File: config.mk
export PLATFORM = ihp-sg13g2
export DESIGN_NAME = ysyx_22041207_lsu
export DESIGN_NICKNAME = d
export VERILOG_FILES = /design/src/rtl/ysyx_22041207_lsu.sv
export SDC_FILE = /design/constraint.sdc
export NUM_CORES = 1
export LEC_CHECK = 0
export ABC_CLOCK_PERIOD_IN_PS = 5050
export BUFFER_PORTS_ARGS = -buffer_cell sg13g2_buf_4
export CORE_ASPECT_RATIO = 0.8
export CORE_MARGIN = 20
export CORE_UTILIZATION = 30
export DETAILED_ROUTE_END_ITERATION = 8
export PLACE_DENSITY_LB_ADDON = 0.05
export SYNTH_ARGS = -nofsm -noshare
export SYNTH_HDL_FRONTEND = slang
export SYNTH_SLANG_ARGS = --single-unit
File: constraint.sdc
create_clock -name clk -period 5.05 [get_ports clk]
set_input_delay 0.7575 -clock clk [delete_from_list [all_inputs] [get_ports clk]]
set_output_delay 0.7575 -clock clk [all_outputs]
set_load 0.1 [all_outputs]
File: src/rtl/ysyx_22041207_lsu.sv
// Memory-stage load/store unit: one bus transaction per memory op, load alignment/extension, pipeline stall.
// Optional LSU_MISALIGN_CHECK_EN adds misalign_o and suppresses bus access for unaligned ops.
module ysyx_22041207_lsu #(
    parameter int unsigned TIMEOUT_CYC = 255
) (
    input  logic        clk,
    input  logic        rst,
    input  logic        op_valid_i,
    input  logic        mem_read_i,
    input  logic [3:0]  read_num_i,
    input  logic [7:0]  write_mask_i,
    input  logic        sext_i,
    input  logic [63:0] addr_i,
    input  logic [63:0] wdata_i,
    input  logic        flush_i,
    output logic        stall_o,
    output logic        done_o,
    output logic [63:0] load_data_o,
    output logic        bus_err_o,
    output logic        bus_req_valid_o,
    input  logic        bus_req_ready_i,
    output logic [63:0] bus_req_addr_o,
    output logic        bus_req_wen_o,
    output logic [63:0] bus_req_wdata_o,
    output logic [7:0]  bus_req_wmask_o,
    input  logic        bus_resp_valid_i,
    input  logic [63:0] bus_resp_rdata_i
`ifdef LSU_MISALIGN_CHECK_EN
    ,
    output logic        misalign_o
`endif
);

    localparam logic [1:0] S_IDLE = 2'd0;
    localparam logic [1:0] S_REQ  = 2'd1;
    localparam logic [1:0] S_WAIT = 2'd2;
    localparam logic [1:0] S_DONE = 2'd3;

    localparam logic [31:0] TO_LAST = (TIMEOUT_CYC == 0) ? 32'd0 : 32'(TIMEOUT_CYC - 1);

    logic [1:0]  state_reg;
    logic        is_load_reg;
    logic        sext_reg;
    logic [3:0]  read_num_reg;
    logic [2:0]  off_reg;
    logic [63:0] addr_reg;
    logic [63:0] wdata_reg;
    logic [7:0]  wmask_reg;
    logic        killed_reg;
    logic        err_reg;
    logic [31:0] cnt_reg;
    logic [63:0] load_data_reg;

    logic        mem_op;
    logic        timeout_hit;
    logic        misaligned;
    logic [63:0] rd_shifted;
    logic [63:0] rd_ext;

    assign mem_op      = op_valid_i && (mem_read_i || (write_mask_i != 8'd0));
    assign timeout_hit = (TIMEOUT_CYC != 0) && (cnt_reg == TO_LAST);

`ifdef LSU_MISALIGN_CHECK_EN
    logic       misalign_reg;
    logic [3:0] acc_size;

    assign acc_size = mem_read_i ? read_num_i : 4'($countones(write_mask_i));

    always_comb begin
        misaligned = 1'b0;
        case (acc_size)
            4'd1:    misaligned = 1'b0;
            4'd2:    misaligned = addr_i[0];
            4'd4:    misaligned = |addr_i[1:0];
            default: misaligned = |addr_i[2:0];
        endcase
    end

    assign misalign_o = (state_reg == S_DONE) && misalign_reg;
`else
    assign misaligned = 1'b0;
`endif

    // Bytes shifted past the doubleword top arrive as zero, so spans crossing it are zero-filled.
    assign rd_shifted = bus_resp_rdata_i >> {off_reg, 3'b000};

    always_comb begin
        rd_ext = 64'd0;
        case (read_num_reg)
            4'd1:    rd_ext = {{56{sext_reg & rd_shifted[7]}},  rd_shifted[7:0]};
            4'd2:    rd_ext = {{48{sext_reg & rd_shifted[15]}}, rd_shifted[15:0]};
            4'd4:    rd_ext = {{32{sext_reg & rd_shifted[31]}}, rd_shifted[31:0]};
            default: rd_ext = rd_shifted;
        endcase
    end

    always_ff @(posedge clk or posedge rst) begin
        if (rst) begin
            state_reg     <= S_IDLE;
            is_load_reg   <= 1'b0;
            sext_reg      <= 1'b0;
            read_num_reg  <= 4'd0;
            off_reg       <= 3'd0;
            addr_reg      <= 64'd0;
            wdata_reg     <= 64'd0;
            wmask_reg     <= 8'd0;
            killed_reg    <= 1'b0;
            err_reg       <= 1'b0;
            cnt_reg       <= 32'd0;
            load_data_reg <= 64'd0;
`ifdef LSU_MISALIGN_CHECK_EN
            misalign_reg  <= 1'b0;
`endif
        end else begin
            case (state_reg)
                S_IDLE: begin
                    err_reg <= 1'b0;
`ifdef LSU_MISALIGN_CHECK_EN
                    misalign_reg <= 1'b0;
`endif
                    if (mem_op && !flush_i) begin
                        // A load takes precedence over any store mask presented with it.
                        is_load_reg  <= mem_read_i;
                        sext_reg     <= sext_i;
                        read_num_reg <= read_num_i;
                        off_reg      <= addr_i[2:0];
                        addr_reg     <= {addr_i[63:3], 3'b000};
                        wdata_reg    <= mem_read_i ? 64'd0 : (wdata_i << {addr_i[2:0], 3'b000});
                        wmask_reg    <= mem_read_i ? 8'd0 : (write_mask_i << addr_i[2:0]);
                        killed_reg   <= 1'b0;
                        cnt_reg      <= 32'd0;
                        if (misaligned) begin
                            state_reg <= S_DONE;
`ifdef LSU_MISALIGN_CHECK_EN
                            misalign_reg <= 1'b1;
`endif
                        end else begin
                            state_reg <= S_REQ;
                        end
                    end
                end
                S_REQ: begin
                    if (bus_req_ready_i) begin
                        state_reg  <= S_WAIT;
                        cnt_reg    <= 32'd0;
                        killed_reg <= flush_i;
                    end else if (flush_i) begin
                        state_reg <= S_IDLE;
                    end
                end
                S_WAIT: begin
                    cnt_reg <= cnt_reg + 32'd1;
                    if (bus_resp_valid_i || timeout_hit) begin
                        // A killed op must still drain its bus transaction before retiring silently.
                        if (killed_reg || flush_i) begin
                            state_reg <= S_IDLE;
                        end else begin
                            state_reg <= S_DONE;
                            if (!bus_resp_valid_i) begin
                                err_reg       <= 1'b1;
                                load_data_reg <= 64'd0;
                            end else if (is_load_reg) begin
                                load_data_reg <= rd_ext;
                            end
                        end
                    end else if (flush_i) begin
                        killed_reg <= 1'b1;
                    end
                end
                default: begin
                    state_reg <= S_IDLE;
                end
            endcase
        end
    end

    assign stall_o         = !rst && (((state_reg == S_IDLE) && mem_op) ||
                                      (state_reg == S_REQ) || (state_reg == S_WAIT));
    assign done_o          = (state_reg == S_DONE);
    assign bus_err_o       = (state_reg == S_DONE) && err_reg;
    assign load_data_o     = load_data_reg;
    assign bus_req_valid_o = (state_reg == S_REQ);
    assign bus_req_addr_o  = addr_reg;
    assign bus_req_wen_o   = !is_load_reg && (wmask_reg != 8'd0);
    assign bus_req_wdata_o = wdata_reg;
    assign bus_req_wmask_o = wmask_reg;

endmodule

**Yosys cells after proc, flatten, opt, wreduce, memory -nomap -nowiden**

Cells that the tools add are included.

- Flip-flop bits (word level): 242
- Bits of input ports: 212
- Output and inout port bits: 205

- Bitwise operators: 4
- Multiplexer cells: 23
- Reductions and logical operators: 25
- Equal/unequal tests: 16
- Add/sub/neg operators: 1
- Shifts and indexed selects: 3

Operators with widths:

| cell | number |
|---|---|
| $mux 64 | 3 |
| $pmux 64 s3 | 1 |
| $pmux 32 s3 | 1 |
| $mux 32 | 2 |
| $shl 64x6->64 | 1 |
| $shr 64x6->64 | 1 |
| $add 32x1->32 const B | 1 |
| $eq 32x8->1 const B | 1 |
| $reduce_bool 8->1 | 2 |
| $ne 2x2->1 const B | 6 |
| $mux 2 | 5 |
| $mux 8 | 1 |
| $reduce_and 4->1 | 2 |
| $shl 8x3->8 | 1 |
| $mux 1 | 7 |
| $logic_and 1x1->1 | 6 |
| $pmux 2 s3 | 1 |
| $reduce_and 3->1 | 2 |
| $logic_or 1x1->1 | 5 |
| $reduce_and 5->1 | 1 |
| $eq 2x2->1 const B | 2 |
| $eq 4x1->1 const B | 1 |
| $eq 4x2->1 const B | 1 |
| $eq 4x3->1 const B | 1 |
| 12 further kinds | 17 |

**Depth between registers and ports, before layout**

- Word-level depth: 7
- Mapped depth: 11
- Depth with buffers taken out: 6

**Least setup slack after synthesis**

No wires, ideal clock.

- Path kind: input -> output
- From: input mem_read_i
- To: output stall_o
- Required time: 4.293 ns
- Path buffers: 1
- Arrival: 1.603 ns
- Stages: 5
- Path slack: 2.689 ns
- Cell sequence: buf_2 -> nor3_1 -> nand3_1 -> nand2_1 -> a21oi_1

- Word-level cells in the longest chain between the ends: 6

Ends and longest elaborated chain:

| item | line | source |
|---|---|---|
| start: declaration | 9 | `input logic mem_read_i,` |
| $logic_or 1x1->1 | 60 | `assign mem_op = op_valid_i && (mem_read_i \|\| (write_mask_i != 8'd0));` |
| $logic_and 1x1->1 | 60 |  |
| $logic_and 1x1->1 | 177 | `assign stall_o = !rst && (((state_reg == S_IDLE) && mem_op) \|\|` |
| $logic_or 1x1->1 | 177 |  |
| $logic_or 1x1->1 | 178 | `(state_reg == S_REQ) \|\| (state_reg == S_WAIT));` |
| $logic_and 1x1->1 | 177 |  |
| end: declaration | 16 | `output logic stall_o,` |

Every way passes these cells.

**Worst setup path in the final report**

- From: register off_reg[0]
- To: register load_data_reg[61], in the netlist load_data_o[61]

- Word-level cells in the longest chain between the ends: 5
- Elaborated cells on any way between the ends: 7
- Classes of those cells: 1 x shift; 3 x mux; 3 x bitwise

Ends and longest elaborated chain:

| item | line | source |
|---|---|---|
| start: declaration | 45 | `logic [2:0] off_reg;` |
| start signal: assignment | 126 | `off_reg <= addr_i[2:0];` |
| $shr 64x6->64 * | 85 | `assign rd_shifted = bus_resp_rdata_i >> {off_reg, 3'b000};` |
| $and 1x1->1, on equally long branches | 92, 90, 91 |  |
| $pmux 64 s3 * | 89 | `case (read_num_reg)` |
| $mux 64 * | 162 | `end else if (is_load_reg) begin` |
| $mux 64 * | 159 | `if (!bus_resp_valid_i) begin` |
| end signal: assignment | 163 | `load_data_reg <= rd_ext;` |
| end: declaration | 52 | `logic [63:0] load_data_reg;` |

Mark *: on every way between the ends. The rest lies on a longest branch, timed or not. The select of a mux whose other input is x is not followed.
A chain may end at the register's enable or synchronous reset.

==> impl_results.md <==
- Outcome: completed
- Pins over their slew limit: 0
- Crit path required time: 5.19 ns
- Crit path DAT: 2.86 ns
- Share of post-route cells with drive strength above 1: 0.247
- Vias in the first global route: 13,102
- XOR/XNOR Fraction of Synth Area: 0.00175
- Synth unique cells: 36
- CTS sink count: 242
- Share of the synthesized area in the top cell type: 0.475
- Initial antenna violation count: 0
- Yosys top cell by area: dfrbpq_1
- Antenna diode count: 0
- GP Congestion: 0.556
- Crit-path slowest cell: nand2b_1
- Count leader, synth: dfrbpq_1
- Total GRT Usage: 0.0892
- Fin crit period: 2.72 ns
- Most frequent CP cell: buf_1
- Critical path type: flop to flop
- Setup TNS: 0 ns
- Worst Path Max Fanout: 8
- Synth cell count leaders: dfrbpq_1 (242), mux2_1 (194), o21ai_1 (170), nand2_1 (111), a21oi_1 (83)
- Crit path cell chain: buf_1 > buf_1 > mux2_1 > mux4_1 > a22oi_1 > nand2b_1 > buf_1 > buf_1 > a21oi_1 > o21ai_1
- Setup violations, final: 0
- Placed insts: 1,849
- Fin. Hold Viols: 0
- Resized Gates After CTS: 0
- Avg WL per Cell: 39.8 µm
- Simple-gate portion of the synthesized area: 0.131
- Gr ovfl total: 0
- CP peak stage delay: 0.39 ns
- Largest net degree at the start of global routing: 9
- Worst Max-Slew Pin Slew: 0.886 ns
- Die Wd: 362 µm
- Largest family of logic cells by synthesized area: multiplexers
- Post-Synthesis Cells: 1,386
- Complex-gate fraction of the synthesized area: 0.143
- Post-CTS Hold Fix Bufs: 0
- Reg-to-reg startpoint: off_reg[0]$_DFFE_PP0P_
- Routed via count: 12,062
- Number of max-fanout violations in the final report: 0
- Die H: 298 µm
- Buf/Inv on CP: 4
- Post-CTS setup buffer count: 0
- # port buffers: 413
- Post-synthesis mux area share: 0.188
- Mapped cell area: 24,900 µm²
- Crit path from: off_reg[0]$_DFFE_PP0P_
- Yosys reg bits: 242
- Endpoint type of the worst setup path: flop
- DIE AREA: 108,000 µm²
- Worst vdd ir: 3670 µV
- Unrepaired setup endpoints after global routing: false
- Well Taps: 0
- Initial cell density of the core: 0.306
- Detail Placement HPWL: 63,100 µm
- Max frequency: 367 MHz
- Top Family by Delay on Critical Path: buffers and inverters
- Top_reg_cell synth: dfrbpq_1
- Register area share after synthesis: 0.475
- CP startpoint kind: flop
- Global-route wire length before repair: 109,000 µm
- Pre-antenna DRT Iters: 5
- DR iter-0 viols: 584
- Post-layout net count: 2,103
- Bufs on Longest Clock Path: 3
- Core ar.: 81,600 µm²
- Routed Wire Length: 75,300 µm
- Area grow syn2layout: 32.1%
- Min-delay src: load_data_o[40]$_DFFE_PP0P_
- Row count: 67
- Num ports: 417
- CTS root buf: buf_16
- Final clock period utilization by the worst path: 0.539
- Vias/cell: 6.38
- Depth of the CTS H-tree: 3
- Number of nets with antenna violations after routing: 0
- # DRC: 0
- Rel. slew slack: 0.647
- LEAKAGE: 3290 nW
- Synth Area per Inst: 18.0 µm²
- CTS tree: done
- Final cell count without fillers: 1,891
- Yosys warning total: 1
- Clk_skew: 0.00585 ns
- Clk slew on worst S/H paths: 0.03 ns
- Max-cap viol count: 0
- Synth top area cells: dfrbpq_1 (48%), mux2_1 (14%), o21ai_1 (6.2%)
- Pwr dens: 322 nW/µm²
- CTS buffer count: 40
- Worst-skew pair later-pin latency: 0.26 ns
- Hold Crit Class: flop to flop
## metrics by stage
stage,power [mW],hold slack [ns],utilization,area (µm²),setup WS [ns]
after global routing,11.0,0.297,0.404,33000,2.09
final,10.6,0.285,0.404,33000,2.33
after detailed placement,8.83,0.279,0.381,31100,2.08
after floorplan,7.34,0.261,-,25000,2.01
after CTS,10.7,0.287,0.404,33000,2.31
after global placement,8.84,0.279,0.381,31100,2.08
## routing by layer
metal / global-route usage / vias up / routed length (µm)
Metal5: 0 / - / 0
Metal4: 0.000666 / 0 / 1040
Metal3: 0.144 / 138 / 33500
Metal2: 0.220 / 5745 / 40800
Metal1: - / 6179 / -
## tightest hold or removal path, stage by stage (launching register included)
cell and delay [ns]:
dfrbpq_1 0.17, nand2_1 0.04, o21ai_1 0.04
## area by class of cell
type,count,area [µm²]
fillers,4993,48600
multi-input cells,965,11600
inverters,44,241
repair buffers,595,7340
tie cells,3,21.8
clock buffers,42,1910
flip-flops and latches,242,11900
## cells by family (layout without fill, tap and decap cells)
logic type,Yosys count,after routing
and+or+nand+nor,376,376
AOI/OAI and AO/OA,361,361
DFF,242,242
muxes,225,225
buffers and inverters,178,681
xor gates and xnor gates,3,3
other,1,3
## placed cells by master (no fill, tap or decap)
| cell type | n |
|---|---|
| a21oi_1 | 83 |
| and4_1 | 3 |
| buf_4 | 414 |
| nor3_2 | 1 |
| and3_1 | 9 |
| nand2_1 | 111 |
| a21o_1 | 53 |
| xnor2_1 | 1 |
| or2_1 | 6 |
| o21ai_1 | 170 |
| nor2_2 | 2 |
| and3_2 | 1 |
| mux2_1 | 194 |
| inv_1 | 43 |
| nand4_1 | 8 |
| buf_8 | 1 |
| and2_1 | 58 |
| xor2_1 | 2 |
| nor2b_1 | 10 |
| nor4_2 | 1 |
| tielo | 3 |
| nand3_1 | 38 |
| nand2b_1 | 10 |
| a221oi_1 | 2 |
| dfrbpq_1 | 242 |
| buf_16 | 42 |
| buf_1 | 177 |
| a21oi_2 | 1 |
| nor4_1 | 23 |
| nor3_1 | 34 |
| and4_2 | 1 |
| inv_2 | 1 |
| mux4_1 | 31 |
| a22oi_1 | 52 |
| buf_2 | 3 |
| nor2_1 | 55 |
| nand3b_1 | 2 |
| or3_1 | 3 |
## worst paths after layout
| check | slack [ns] | cells past startpoint | end |
|---|---|---|---|
| worst max-delay path | 2.33 | 10 | load_data_o[61]$_DFFE_PP0P_ |
| worst min-delay path | 0.29 | 2 | load_data_o[40]$_DFFE_PP0P_ |
| worst max register to register | 2.33 | 10 | load_data_o[61]$_DFFE_PP0P_ |
| worst min register to register | 0.29 | 2 | load_data_o[40]$_DFFE_PP0P_ |
| max in group asynchronous | 3.18 | 6 | bus_req_addr_o[15]$_DFFE_PP0P_ |
| min in group asynchronous | 0.99 | 3 | bus_req_wdata_o[4]$_DFFE_PP0P_ |
## power by group
group | internal, mW | switching (mW) | total [mW]
Sequential | 3.52 | 0.307 | 3.83
Clock | 1.21 | 0.625 | 1.84
Combinational | 1.55 | 3.38 | 4.93
No activity file was read; power rests on OpenSTA's default activity.
